<file path="config.mk">
export PLATFORM = asap7
export DESIGN_NAME = sram_mem_sequencer_flat
export DESIGN_NICKNAME = d
export VERILOG_FILES = /design/src/rtl/mips_pkg.sv /design/src/rtl/sram_mem_sequencer_if.sv /design/src/rtl/sram_mem_sequencer_half.sv /design/src/rtl/sram_mem_sequencer.sv /design/src/flat_wrapper.sv
export SDC_FILE = /design/constraint.sdc
export NUM_CORES = 1
export LEC_CHECK = 0
export ABC_CLOCK_PERIOD_IN_PS = 210
export BUFFER_PORTS_ARGS = -buffer_cell BUFx2_ASAP7_75t_R
export CAP_MARGIN = 20
export CORE_UTILIZATION = 44
export CORNER = TC
export DETAILED_ROUTE_END_ITERATION = 16
export PLACE_DENSITY = 0.76
export SLEW_MARGIN = 40
export SYNTH_ARGS = -nofsm -noshare
export SYNTH_HDL_FRONTEND = slang
export SYNTH_SLANG_ARGS = --single-unit
</file>
<file path="constraint.sdc">
# times in ps, capacitances in fF
create_clock -name clk -period 210 [get_ports clk]
set_input_delay 42 -clock clk [delete_from_list [all_inputs] [get_ports clk]]
set_output_delay 42 -clock clk [all_outputs]
set_load 1 [all_outputs]
</file>
<file path="src/rtl/mips_pkg.sv">
// Shared types and constants for the MEM-stage SRAM sequencer.
package mips_pkg;

   localparam int WORD_W = 32;
   localparam int HALF_W = 16;

   typedef enum logic [1:0] {
      IDLE = 2'd0,
      LO   = 2'd1,
      HI   = 2'd2,
      DONE = 2'd3
   } state_t;

   typedef enum logic {
      OP_RD = 1'b0,
      OP_WR = 1'b1
   } op_t;

   // A simultaneous read+write request is resolved as a write.
   function automatic op_t decode_op(input logic mem_write);
      return mem_write ? OP_WR : OP_RD;
   endfunction

endpackage

</file>
<file path="src/rtl/sram_mem_sequencer_if.sv">
// Bundle of pipeline-side request/response and SRAM pad signals for the sequencer.
interface sram_mem_sequencer_if #(
   parameter int SRAM_AW = 18
);
   import mips_pkg::*;

   logic               mem_read;
   logic               mem_write;
   logic [WORD_W-1:0]  addr;
   logic [WORD_W-1:0]  wdata;
   logic [WORD_W-1:0]  rdata;
   logic               freeze;
   logic [SRAM_AW-1:0] sram_addr;
   logic [HALF_W-1:0]  sram_dq_out;
   logic               sram_dq_oe;
   logic [HALF_W-1:0]  sram_dq_in;
   logic               sram_we_n;
   logic               sram_oe_n;

   modport master (
      output mem_read, mem_write, addr, wdata, sram_dq_in,
      input  rdata, freeze, sram_addr, sram_dq_out, sram_dq_oe, sram_we_n, sram_oe_n
   );

   modport slave (
      input  mem_read, mem_write, addr, wdata, sram_dq_in,
      output rdata, freeze, sram_addr, sram_dq_out, sram_dq_oe, sram_we_n, sram_oe_n
   );

endinterface

</file>
<file path="src/rtl/sram_mem_sequencer_half.sv">
// Timer and strobe generator for one 16-bit half access; reused for the LO and HI halves.
module sram_half_access
   import mips_pkg::*;
#(
   parameter int ACC_CYCLES = 2
) (
   input  logic clk,
   input  logic rst_n,
   input  logic run,
   input  op_t  op,
   output logic last,
   output logic we_n,
   output logic oe_n,
   output logic dq_oe
);

   localparam int CNT_W = (ACC_CYCLES > 1) ? $clog2(ACC_CYCLES) : 1;
   localparam logic [CNT_W-1:0] CNT_LAST = CNT_W'(ACC_CYCLES - 1);

   logic [CNT_W-1:0] cnt;

   // Cleared on the last cycle so the next half starts from zero.
   always_ff @(posedge clk or negedge rst_n) begin
      if (!rst_n) begin
         cnt <= '0;
      end else if (!run || last) begin
         cnt <= '0;
      end else begin
         cnt <= cnt + CNT_W'(1);
      end
   end

   assign last  = run && (cnt == CNT_LAST);
   // we_n releases on the last cycle so address and data are held past the write edge.
   assign we_n  = !(run && (op == OP_WR) && !last);
   assign oe_n  = !(run && (op == OP_RD));
   assign dq_oe = run && (op == OP_WR);

endmodule

</file>
<file path="src/rtl/sram_mem_sequencer.sv">
// Splits each 32-bit load/store into low-then-high 16-bit SRAM accesses and freezes the pipeline meanwhile.
module sram_mem_sequencer
   import mips_pkg::*;
#(
   parameter int ACC_CYCLES = 2,
   parameter int SRAM_AW    = 18
) (
   input logic                 clk,
   input logic                 rst_n,
   sram_mem_sequencer_if.slave bus
);

   state_t             state;
   state_t             next_state;
   op_t                op;
   logic [SRAM_AW-2:0] word_addr;
   logic [WORD_W-1:0]  wdata_lat;
   logic [WORD_W-1:0]  rdata_q;
   logic [SRAM_AW-1:0] sram_addr_c;
   logic [HALF_W-1:0]  dq_out_c;
   logic               req;
   logic               start;
   logic               run;
   logic               last;
   logic               addr_unused;

   assign req         = bus.mem_read | bus.mem_write;
   assign start       = (state == IDLE) && req;
   assign run         = (state == LO) || (state == HI);
   assign addr_unused = ^{bus.addr[WORD_W-1:SRAM_AW+1], bus.addr[1:0]};

   sram_half_access #(
      .ACC_CYCLES(ACC_CYCLES)
   ) u_half (
      .clk  (clk),
      .rst_n(rst_n),
      .run  (run),
      .op   (op),
      .last (last),
      .we_n (bus.sram_we_n),
      .oe_n (bus.sram_oe_n),
      .dq_oe(bus.sram_dq_oe)
   );

   always_ff @(posedge clk or negedge rst_n) begin
      if (!rst_n) begin
         state <= IDLE;
      end else begin
         state <= next_state;
      end
   end

   // A dropped request lets the current half finish, then abandons the word without DONE.
   always_comb begin
      next_state = state;
      unique case (state)
         IDLE: if (req) next_state = LO;
         LO:   if (last) next_state = req ? HI : IDLE;
         HI:   if (last) next_state = req ? DONE : IDLE;
         DONE: next_state = IDLE;
         default: next_state = IDLE;
      endcase
   end

   always_comb begin
      sram_addr_c = '0;
      dq_out_c    = '0;
      unique case (state)
         LO: begin
            sram_addr_c = {word_addr, 1'b0};
            dq_out_c    = wdata_lat[HALF_W-1:0];
         end
         HI: begin
            sram_addr_c = {word_addr, 1'b1};
            dq_out_c    = wdata_lat[WORD_W-1:HALF_W];
         end
         default: begin
            sram_addr_c = '0;
            dq_out_c    = '0;
         end
      endcase
   end

   always_ff @(posedge clk or negedge rst_n) begin
      if (!rst_n) begin
         op <= OP_RD;
      end else if (start) begin
         op <= decode_op(bus.mem_write);
      end
   end

   always_ff @(posedge clk) begin
      if (start) begin
         word_addr <= bus.addr[SRAM_AW:2];
         wdata_lat <= bus.wdata;
      end
   end

   always_ff @(posedge clk or negedge rst_n) begin
      if (!rst_n) begin
         rdata_q <= '0;
      end else if (last && (op == OP_RD)) begin
         if (state == LO) begin
            rdata_q[HALF_W-1:0] <= bus.sram_dq_in;
         end else begin
            rdata_q[WORD_W-1:HALF_W] <= bus.sram_dq_in;
         end
      end
   end

   assign bus.sram_addr   = sram_addr_c;
   assign bus.sram_dq_out = dq_out_c;
   assign bus.rdata       = rdata_q;
   // Dropping freeze in DONE lets EXE/MEM advance exactly once per word.
   assign bus.freeze      = req && (state != DONE);

endmodule

</file>
<file path="src/flat_wrapper.sv">
// flat-port wrapper written by rule: the top's interface ports become plain ports
module sram_mem_sequencer_flat import mips_pkg::*;
#(
   parameter int ACC_CYCLES = 2,
   parameter int SRAM_AW    = 18
)
  (clk, rst_n, bus_mem_read, bus_mem_write, bus_addr, bus_wdata, bus_sram_dq_in, bus_rdata, bus_freeze, bus_sram_addr, bus_sram_dq_out, bus_sram_dq_oe, bus_sram_we_n, bus_sram_oe_n);
  sram_mem_sequencer_if #(.SRAM_AW(SRAM_AW)) bus_i ();
  input logic clk;
  input logic rst_n;
  input wire logic [$bits(bus_i.mem_read)-1:0] bus_mem_read;
  input wire logic [$bits(bus_i.mem_write)-1:0] bus_mem_write;
  input wire logic [$bits(bus_i.addr)-1:0] bus_addr;
  input wire logic [$bits(bus_i.wdata)-1:0] bus_wdata;
  input wire logic [$bits(bus_i.sram_dq_in)-1:0] bus_sram_dq_in;
  output wire logic [$bits(bus_i.rdata)-1:0] bus_rdata;
  output wire logic [$bits(bus_i.freeze)-1:0] bus_freeze;
  output wire logic [$bits(bus_i.sram_addr)-1:0] bus_sram_addr;
  output wire logic [$bits(bus_i.sram_dq_out)-1:0] bus_sram_dq_out;
  output wire logic [$bits(bus_i.sram_dq_oe)-1:0] bus_sram_dq_oe;
  output wire logic [$bits(bus_i.sram_we_n)-1:0] bus_sram_we_n;
  output wire logic [$bits(bus_i.sram_oe_n)-1:0] bus_sram_oe_n;
  assign bus_i.mem_read = bus_mem_read;
  assign bus_i.mem_write = bus_mem_write;
  assign bus_i.addr = bus_addr;
  assign bus_i.wdata = bus_wdata;
  assign bus_i.sram_dq_in = bus_sram_dq_in;
  assign bus_rdata = bus_i.rdata;
  assign bus_freeze = bus_i.freeze;
  assign bus_sram_addr = bus_i.sram_addr;
  assign bus_sram_dq_out = bus_i.sram_dq_out;
  assign bus_sram_dq_oe = bus_i.sram_dq_oe;
  assign bus_sram_we_n = bus_i.sram_we_n;
  assign bus_sram_oe_n = bus_i.sram_oe_n;
  sram_mem_sequencer #(.ACC_CYCLES(ACC_CYCLES), .SRAM_AW(SRAM_AW)) u_core (.clk(clk), .rst_n(rst_n), .bus(bus_i));
endmodule
</file>
==> results.txt, run 1 <==
result of the run = complete, but fails checks
violated checks = negative setup slack
sequential fraction of the synthesis area = 51.7%
die area = 171 um^2
most frequent standard cell in the layout excluding fill and tap cells = BUFx2
GPL Wtd Cong = 0.551
Slew Limit Fails = 0
initial standard-cell utilization of the core = 45.4%
routed length per instance = 1.92 um
DR WL M3 = 668 um
M2 routed wirelength after detailed routing = 469 um
Avg Cell Area, Syn = 0.146 um^2
Clock Tree Buf Depth = 2
worst reg-to-reg setup slack = -54 ps
PnR worst setup slack = -91.3 ps
detailed placer's ending HPWL = 876 um
area grow syn2layout = 58.6%
Clock Sink Count = 85
Slew @ Worst Pin = 162 ps
Nets = 726
floorplan core area = 119 um^2
wire length after detailed routing = 1400 um
Final Cycle Share = 143%
Boundary Pins = 154
routed via count divided by cell count = 6.38
Clock transition at path regs = 26 ps
share of post-route cells with drive strength above 1 = 55.3%
total M4 wirelength after detailed routing = 197 um
required time at the endpoint of the critical path = 168 ps
Netlist Area Pre-Place = 54.1 um^2
GRT Total Usage = 10.1%
via count of the first global-routing pass = 4500
data arrival time of the critical path = 259 ps
unrepaired setup endpoints after global routing = yes
post-synthesis sequential element count = 85
iteration-0 DRC count of the detailed router = 68
DRC violation count after routing = 0
most used cells in the layout excluding fill and tap cells = 154 x BUFx2, 61 x AO21x1, 59 x BUFx3
count of maximum capacitance violations = 0
time the worst path needs with I/O delays and setup = 301 ps
number of failing hold endpoints at the final stage = 0
Die X = 13.1 um
critical path launch point type = flip-flop
global route total overflow = 0
first-pass GRT wire length = 2190 um
number of nets with antenna violations after detailed routing = 0
post-layout utilization of the core = 72.1%
Chip Height = 13.1 um
count of warnings emitted by yosys = 1
total via count after detailed routing = 4635
cell count after synthesis = 371
IR Drop Worst-Case VDD = 15900 uV
worst hold-check path type = in -> async
count of different cell masters after synthesis = 27
Std-Cell Rows = 40
fmax = 3320 MHz
leak pwr = 74.4 nW
Max FO, Critical Path = 5
Setup Slack @ Placement = -22.0 ps
# setup viols final = 120
input/output buffers = 138
Final Skew = 3.46 ps
CTS tree = done
antenna cell count = 0
iteration count of the initial detailed-routing pass = 4
Clock Latency Late Sink = 63 ps
worst setup path category = reg -> out
total number of H-tree levels = 3
total clock buffers created by CTS = 9
number of filler instances in the final layout = 523
CTS Root Cell = BUFx4
power density cells = 36600 nW/um^2
largest net degree at the start of global routing = 37
Max-slew headroom = 49.3%
kind of end point of the critical path = output port
[cell usage after synthesis, drive strengths merged]
library cell / n / share of area [%]
AO21: 80 / 13
OA21: 1 / 0.19
AND5: 32 / 6.9
OA211: 3 / 0.65
INV: 41 / 3.4
OA22: 1 / 0.27
TIEHI: 1 / 0.081
OR2: 2 / 0.32
OR4: 2 / 0.38
AND3: 1 / 0.16
BUF: 31 / 5.8
DFFASRHQN: 36 / 25
NOR2: 67 / 11
NAND2: 3 / 0.59
OAI22: 16 / 4.3
OR3: 3 / 0.49
DFFHQN: 49 / 26
AO32: 1 / 0.22
XNOR2: 1 / 0.30
[metrics by stage]
stage / hold WS, ps / instances / power [mW] / cell area, um^2 / setup TNS, ps
2_1_floorplan: 20.8 / 406 / 1.94 / 56.1 / -162
3_3_place_gp: 66.9 / 620 / 2.26 / 68.3 / -1502
3_5_place_dp: 67.1 / 620 / 2.28 / 68.3 / -1718
4_1_cts: 2.81 / 710 / 2.94 / 80.6 / -5628
5_1_grt: 3.00 / 727 / 3.25 / 85.8 / -7500
6_report: 2.99 / 727 / 3.14 / 85.8 / -6529
[cell type report]
class | instances | area (um^2) | share of cell area (%)
Sequential cell | 85 | 27.9 | 32.6
Multi-Input combinational cell | 213 | 25.3 | 29.5
Timing Repair Buffer | 256 | 25.1 | 29.3
Tap cell | 80 | 2.33 | 2.72
Inverter | 41 | 1.90 | 2.21
Tie cell | 36 | 1.57 | 1.84
Clock buffer | 13 | 1.34 | 1.56
Clock inverter | 3 | 0.233 | 0.272
[worst max-delay path, cell delays in order (launching register included)]
cell and delay [ps]:
DFFASRHQNx1 76, XNOR2x2 51, BUFx6f 25, OR2x2 25, BUFx3 18
[power breakdown]
group	total, mW	switching (mW)	internal [mW]	leakage (nW)
registers	1.04	0.199	0.841	17.1
logic	1.82	0.781	1.04	55.4
clock network	0.279	0.162	0.117	1.84
[sequential cells by signal (all words and copies together) (netlist names)]
signal	flops
u_core.wdata_lat	32
u_core.op	1
u_core.state	2
u_core.u_half.cnt	1
u_core.word_addr	17
u_core.bus.rdata	32
[routing by layer]
| layer | global-route usage [%] | share of wire (%) |
|---|---|---|
| M3 | 20.1 | 48 |
| M2 | 21.6 | 34 |
| M7 | 0 | 0 |
| M4 | 4.31 | 14 |
| M5 | 3.60 | 4.4 |
| M6 | 0 | 0 |
[path summary, 6_finish.rpt]
check,from,depth (start not counted),end
max in group asynchronous,rst_n,1,u_core.bus.rdata[28]
worst min-delay path,rst_n,1,u_core.bus.rdata[1]
worst min register to register,u_core.bus.rdata[1],2,u_core.bus.rdata[1]
min in group clk,bus_wdata[15],4,u_core.wdata_lat[15]
worst max-delay path,u_core.state[1],4,bus_sram_oe_n
worst max register to register,u_core.state[0],7,u_core.wdata_lat[10]
[kinds of logic after synthesis]
group / synth area share [%]
simple gates: 19.7
xor+xnor: 0.297
flops: 51.7
buf+inv: 9.17
other cells: 0.0809
compound gates: 19.1
[repair_timing]
item                       CTS  global route
setup buffers               14            19
gates resized for setup     99            63
pin swaps                   14            13
hold buffers                48             0
hold endpoints to repair    48             0
setup endpoints to repair  120           133
cloned                      14             3
Note: power is estimated with default switching activity, not from simulation.
==> inputs of run 2 (changes only) <==
--- a/config.mk
+++ b/config.mk
@@ -5,6 +5,7 @@
 export SDC_FILE = /design/constraint.sdc
 export NUM_CORES = 1
 export LEC_CHECK = 0
+export ABC_AREA = 1
 export ABC_CLOCK_PERIOD_IN_PS = 210
 export BUFFER_PORTS_ARGS = -buffer_cell BUFx2_ASAP7_75t_R
 export CAP_MARGIN = 20
==> results.txt, run 2 <==
M4 demand-to-capacity share in global routing = 3.29% (was 4.31%)
input/output buffers = 138 (unchanged)
worst hold slack after final layout = 3.61 ps (was 2.99 ps)
DR WL M3 = 712 um (was 668 um)
total via count after detailed routing = 4547 (was 4635)
count of different cell masters after synthesis = 21 (was 27)
most numerous cell types in the synthesized netlist = 99 x NAND2x1, 72 x NOR2x1, 51 x AO21x1, 49 x DFFHQNx1, 36 x DFFASRHQNx1 (was 67 x NOR2x1, 61 x AO21x1, 49 x DFFHQNx1, 39 x INVx1, 36 x DFFASRHQNx1)
iteration count of the initial detailed-routing pass = 3 (was 4)
Nets = 784 (was 726)
count of warnings emitted by yosys = 1 (unchanged)
floorplan core area = 124 um^2 (was 119 um^2)
setup TNS = -7539 ps (was -6529 ps)
# setup viols final = 120 (unchanged)
M2 routed wirelength after detailed routing = 479 um (was 469 um)
leak pwr = 79.6 nW (was 74.4 nW)
highest-utilization routing layer at the global route stage = M2 (unchanged)
violated checks = negative setup slack (unchanged)
data arrival time of the critical path = 266 ps (was 259 ps)
count of maximum capacitance violations = 0 (unchanged)
CP peak stage delay = 76 ps (about the same)
Clock Tree Buf Depth = 2 (unchanged)
initial standard-cell utilization of the core = 45.2% (was 45.4%)
area grow syn2layout = 62.2% (was 58.6%)
fmax = 3250 MHz (was 3320 MHz)
required time at the endpoint of the critical path = 168 ps (about the same)
worst hold-check path type = in -> async (unchanged)
Clock Latency Late Sink = 63 ps (about the same)
detailed placer's ending HPWL = 826 um (was 876 um)
power density cells = 38300 nW/um^2 (was 36600 nW/um^2)
sequential fraction of the synthesis area = 49.7% (was 51.7%)
source of the worst register-to-register timing path = u_core.state[1] (was u_core.state[0])
number of failing hold endpoints at the final stage = 0 (unchanged)
Chip Height = 13.3 um (was 13.1 um)
DRC violation count after routing = 0 (unchanged)
critical path launch point type = flip-flop (unchanged)
cell count after synthesis = 397 (was 371)
Worst Setup SP = u_core.state[1] (unchanged)
most frequent standard cell in the layout excluding fill and tap cells = BUFx2 (unchanged)
number of filler instances in the final layout = 539 (was 523)
first-pass GRT wire length = 2080 um (was 2190 um)
flip-flop cell with the highest count after synthesis = DFFHQNx1 (unchanged)
length in cells of the worst reg-to-reg path = 9 (was 7)
Boundary Pins = 154 (unchanged)
Die X = 13.3 um (was 13.1 um)
Avg Cell Area, Syn = 0.142 um^2 (was 0.146 um^2)
number of nets with antenna violations after detailed routing = 0 (unchanged)
global routing usage on M3 = 18.0% (was 20.1%)
Final Skew = 3.14 ps (was 3.46 ps)
global route total overflow = 0 (unchanged)
worst path bufs/invs = 3 (was 2)
worst setup path category = reg -> out (unchanged)
kind of end point of the critical path = output port (unchanged)
total number of H-tree levels = 3 (unchanged)
Netlist Area Pre-Place = 56.2 um^2 (was 54.1 um^2)
total clock buffers created by CTS = 9 (unchanged)
GPL Wtd Cong = 0.537 (was 0.551)
antenna cell count = 0 (unchanged)
via count of the first global-routing pass = 4419 (was 4500)
GRT Total Usage = 9.01% (was 10.1%)
number of cells on the critical path = 6 (was 4)
iteration-0 DRC count of the detailed router = 45 (was 68)
Clock Sink Count = 85 (unchanged)
Slowest cell on crit path = DFFASRHQNx1 (unchanged)
fraction of synthesis flops using an asynchronous set or reset pin = 42.4% (unchanged)
global-route M2 utilization = 19.5% (was 21.6%)
post-layout utilization of the core = 73.3% (was 72.1%)
CTS tree = done (unchanged)
Max FO, Critical Path = 6 (was 5)
routed length per instance = 1.77 um (was 1.92 um)
total M4 wirelength after detailed routing = 139 um (was 197 um)
time the worst path needs with I/O delays and setup = 308 ps (was 301 ps)
post-synthesis sequential element count = 85 (unchanged)
largest net degree at the start of global routing = 37 (unchanged)
series of cell instances along the critical path = BUFx6f, NOR2x2, NOR2x2, BUFx6f, NOR2x1, BUFx3 (was XNOR2x2, BUFx6f, OR2x2, BUFx3)
Std-Cell Rows = 41 (was 40)
wire length after detailed routing = 1390 um (was 1400 um)
top cell family by delay on the critical path = flip-flops (unchanged)
unrepaired setup endpoints after global routing = yes (unchanged)
Final Cycle Share = 146% (was 143%)
Slew Limit Fails = 0 (unchanged)
most used cells in the layout excluding fill and tap cells = 163 x BUFx2, 76 x BUFx3, 58 x NAND2x2 (was 154 x BUFx2, 61 x AO21x1, 59 x BUFx3)
Slew @ Worst Pin = 162 ps (about the same)
die area = 177 um^2 (was 171 um^2)
routed via count divided by cell count = 5.78 (was 6.38)
Clock transition at path regs = 24 ps (was 26 ps)
fraction of post-synthesis cell area in the top cell type by area = 25.4% (was 26.4%)
share of post-route cells with drive strength above 1 = 62.1% (was 55.3%)
top-count cell post-synth = NAND2x1 (was NOR2x1)
cell type with the highest aggregate area in the netlist = DFFHQNx1 (unchanged)
result of the run = complete, but fails checks (unchanged)
CTS Root Cell = BUFx4 (unchanged)
PnR worst setup slack = -97.5 ps (was -91.3 ps)
IR Drop Worst-Case VDD = 20000 uV (was 15900 uV)
Max-slew headroom = 49.3% (about the same)
cell types occupying the most area after synthesis = DFFHQNx1 25%, DFFASRHQNx1 24%, NAND2x1 15% (was DFFHQNx1 26%, DFFASRHQNx1 25%, NOR2x1 11%)
-- run 2: changes by cell type in the layout (fill, tap and decap cells not counted), moves of 7 or more --
cell and delta:
INVx2 +32, BUFx3 +17, NAND2x1 +41, BUFx2 +9, NOR2x1 +7, INVx1 -35, AND5x2 -9, AO21x2 -19
BUFx12f -7, AO21x1 -10, NAND2x2 +55, AND5x1 -23
-- run 2: layout make-up --
type	instances	area [um^2]	area share, %
inverter	39	2.39	2.62
timing repair buffer	276	25.6	28.1
multi-input combinational	251	29.1	32.0
sequential	85	27.9	30.6
timing repair inverter	2	0.204	0.224
clock inverter	2	0.146	0.160
clock buffer	14	1.75	1.92
tap	82	2.39	2.62
tie	36	1.57	1.73
-- run 2: worst register-to-register path, stage by stage, from the launching register on --
cell and delay [ps]:
DFFASRHQNx1 76, BUFx6f 28, BUFx3 18, BUFx6f 18
NAND2x2 18, BUFx6f 21, NOR2x2 20, BUFx6f 37
NOR2x1 16, AO21x1 17
-- run 2: power breakdown --
| group | switching [mW] | internal (mW) | leakage, nW |
|---|---|---|---|
| sequential | 0.221 | 0.893 | 17.7 |
| clock | 0.161 | 0.157 | 2.39 |
| combinational | 0.948 | 1.11 | 59.5 |
-- run 2: through the flow --
stage          area [um^2]  instances  worst slack, ps  power, mW
2_1_floorplan         59.1        432            -29.1       2.11
3_3_place_gp          71.3        653            -26.4       2.46
3_5_place_dp          71.3        653            -28.2       2.47
4_1_cts               82.6        755            -97.5       3.08
5_1_grt               91.2        787             -110       3.61
6_report              91.2        787            -97.5       3.49
-- run 2: kinds of logic (layout without fill, tap and decap cells) --
| group | Yosys count | count (layout) | synth area share, % |
|---|---|---|---|
| simple gates | 179 | 181 | 28.3 |
| buf+inv | 62 | 333 | 9.23 |
| flops | 85 | 85 | 49.7 |
| other cells | 1 | 36 | 0.0778 |
| compound gates | 70 | 70 | 12.7 |
-- run 2: routing by layer --
metal  vias to the layer above  part of all wire (%)
M3                         282                    51
M2                        2392                    34
M1                        1799                     -
M6                           0                     0
M4                          74                    10
M7                           -                     0
M5                           0                   4.5
-- run 2: what timing repair did --
| item | in CTS | in global routing |
|---|---|---|
| endpoints found under the hold margin | 69 | 3 |
| setup buffers | 8 | 27 |
| resized for setup | 69 | 148 |
| endpoints found under the setup margin | 125 | 148 |
| hold buffers | 64 | 2 |
| cloned | 14 | 5 |
| pin swaps | 3 | 41 |
-- run 2: final timing paths --
path,slack (ps),end
max,-98,bus_sram_addr[7]
min,4,u_core.bus.rdata[19]
max reg2reg,-67,u_core.wdata_lat[28]
min reg2reg,71,u_core.bus.rdata[18]
max in group asynchronous,171,u_core.state[1]
min in group clk,13,u_core.word_addr[12]
==> inputs of run 3 (changes only) <==
--- a/config.mk
+++ b/config.mk
@@ -7,12 +7,13 @@
 export LEC_CHECK = 0
 export ABC_AREA = 1
 export ABC_CLOCK_PERIOD_IN_PS = 210
-export BUFFER_PORTS_ARGS = -buffer_cell BUFx2_ASAP7_75t_R
 export CAP_MARGIN = 20
-export CORE_UTILIZATION = 44
+export CORE_MARGIN = 2
+export CORE_UTILIZATION = 40
 export CORNER = TC
 export DETAILED_ROUTE_END_ITERATION = 16
-export PLACE_DENSITY = 0.76
+export DONT_BUFFER_PORTS = 1
+export PLACE_DENSITY = 0.6
 export SLEW_MARGIN = 40
 export SYNTH_ARGS = -nofsm -noshare
 export SYNTH_HDL_FRONTEND = slang
==> results.txt, run 3 (synthesis results as in run 2) <==
CP peak stage delay = 78 ps (was 76 ps)
Slowest cell on crit path = DFFASRHQNx1 (unchanged)
Clock Tree Buf Depth = 2 (unchanged)
top routing layer in use = M5 (unchanged)
area grow syn2layout = 35.8% (was 62.2%)
worst setup path category = reg -> out (unchanged)
worst path bufs/invs = 2 (was 3)
Max-slew headroom = 50.0% (was 49.3%)
Chip Height = 15.9 um (was 13.3 um)
time the worst path needs with I/O delays and setup = 300 ps (was 308 ps)
unrepaired setup endpoints after global routing = yes (unchanged)
CTS Root Cell = BUFx4 (unchanged)
fmax = 3330 MHz (was 3250 MHz)
total via count after detailed routing = 3975 (was 4547)
antenna cell count = 0 (unchanged)
required time at the endpoint of the critical path = 168 ps (about the same)
Max FO, Critical Path = 9 (was 6)
iteration-0 DRC count of the detailed router = 86 (was 45)
input/output buffers = 0 (was 138)
share of post-route cells with drive strength above 1 = 39.7% (was 62.1%)
violated checks = negative setup slack (unchanged)
Setup Slack @ Placement = -23.7 ps (was -28.2 ps)
leak pwr = 59.3 nW (was 79.6 nW)
total power of the final layout = 2.74 mW (was 3.49 mW)
worst hold-check path type = in -> async (unchanged)
Slew @ Worst Pin = 160 ps (was 162 ps)
DRC violation count after routing = 0 (unchanged)
Nets = 679 (was 784)
GRT Total Usage = 6.68% (was 9.01%)
via count of the first global-routing pass = 3903 (was 4419)
floorplan core area = 137 um^2 (was 124 um^2)
total clock buffers created by CTS = 9 (unchanged)
initial standard-cell utilization of the core = 41.1% (was 45.2%)
power density cells = 35900 nW/um^2 (was 38300 nW/um^2)
DR WL M3 = 609 um (was 712 um)
data arrival time of the critical path = 258 ps (was 266 ps)
length in cells of the worst reg-to-reg path = 7 (was 9)
routed via count divided by cell count = 5.79 (was 5.78)
routed length per instance = 2.02 um (was 1.77 um)
PnR worst setup slack = -90.2 ps (was -97.5 ps)
Clock transition at path regs = 26 ps (was 24 ps)
Std-Cell Rows = 43 (was 41)
first-pass GRT wire length = 2080 um (about the same)
number of failing hold endpoints at the final stage = 0 (unchanged)
detailed placer's ending HPWL = 917 um (was 826 um)
Clock Latency Late Sink = 65 ps (was 63 ps)
number of cells on the critical path = 5 (was 6)
global route total overflow = 0 (unchanged)
top cell family by delay on the critical path = flip-flops (unchanged)
Boundary Pins = 154 (unchanged)
Crit path top cell by count = NOR2x2
total number of H-tree levels = 3 (unchanged)
die area = 251 um^2 (was 177 um^2)
CTS tree = done (unchanged)
most used cells in the layout excluding fill and tap cells = 137 x BUFx2, 67 x NOR2x1, 67 x NAND2x1 (was 163 x BUFx2, 76 x BUFx3, 58 x NAND2x2)
kind of end point of the critical path = output port (unchanged)
series of cell instances along the critical path = BUFx3, NOR2x2, NOR2x2, BUFx6f, NOR2x1 (was BUFx6f, NOR2x2, NOR2x2, BUFx6f, NOR2x1, BUFx3)
count of maximum capacitance violations = 0 (unchanged)
iteration count of the initial detailed-routing pass = 5 (was 3)
critical path launch point type = flip-flop (unchanged)
Die X = 15.9 um (was 13.3 um)
Clock Sink Count = 85 (unchanged)
most frequent standard cell in the layout excluding fill and tap cells = BUFx2 (unchanged)
Slew Limit Fails = 0 (unchanged)
number of nets with antenna violations after detailed routing = 0 (unchanged)
# setup viols final = 120 (unchanged)
GPL Wtd Cong = 0.557 (was 0.537)
wire length after detailed routing = 1380 um (was 1390 um)
M2 routed wirelength after detailed routing = 458 um (was 479 um)
result of the run = complete, but fails checks (unchanged)
Final Skew = 4.30 ps (was 3.14 ps)
setup TNS = -5376 ps (was -7539 ps)
largest net degree at the start of global routing = 37 (unchanged)
total M4 wirelength after detailed routing = 190 um (was 139 um)
worst hold slack after final layout = 3.27 ps (was 3.61 ps)
IR Drop Worst-Case VDD = 12000 uV (was 20000 uV)
Final Cycle Share = 143% (was 146%)
-- run 3: changes by cell type in the layout (fill, tap and decap cells not counted), moves of 31 or more --
cell / delta
BUFx3: -62
NOR2x2: -37
NOR2x1: +36
INVx1: +32
INVx2: -31
-- run 3: power by group --
group          switching, mW  leakage [nW]  internal [mW]
Clock                  0.162          2.35          0.155
Combinational          0.741          39.2          0.626
Sequential             0.164          17.7          0.893
-- run 3: final cells by class --
class / instances / area (um^2)
fillers: 650 / 60.3
flip-flops and latches: 85 / 27.9
multi-input cells: 250 / 25.4
repair buffers: 174 / 15.3
well taps: 86 / 2.51
inverters: 39 / 1.84
clock buffers: 14 / 1.74
tie cells: 36 / 1.57
clock inverters: 2 / 0.146
-- run 3: repair_timing --
action                                  CTS  global route
cloned                                    9             0
endpoints found under the setup margin  120           120
pin swaps                                17             9
gates resized for setup                  39             1
hold endpoints to repair                118            22
hold buffers                            111            22
setup buffers                             8             0
-- run 3: worst paths after layout --
path                                 startpoint                   end  slack, ps
max                             u_core.state[1]      bus_sram_addr[5]        -90
min                                       rst_n  u_core.bus.rdata[28]          3
max reg2reg                     u_core.state[1]  u_core.word_addr[15]        -38
min reg2reg                u_core.word_addr[12]  u_core.word_addr[12]         73
max in group asynchronous                 rst_n  u_core.bus.rdata[23]        173
min in group clk                  bus_mem_write             u_core.op         11
-- run 3: through the flow --
step | utilization, % | area (um^2) | std cells
after detailed placement | 44.8 | 61.2 | 520
final | 55.9 | 76.4 | 686
after CTS | 54.7 | 74.7 | 664
after global routing | 55.9 | 76.4 | 686
after global placement | 44.8 | 61.2 | 520
after floorplan | - | 59.1 | 432
-- run 3: per-layer routing --
metal,vias up,global-route usage (%)
M1,1588,-
M2,2035,12.5
M3,260,12.5
M4,92,4.47
M5,0,3.61
M6,0,0
M7,-,0
-- run 3: worst register-to-register path: stages (launching register included) --
cell and delay (ps):
DFFASRHQNx1 78, BUFx3 29, NAND2x1 27, NOR2x2 18
BUFx3 28, BUFx12f 25, NOR2x1 13, AO21x1 17
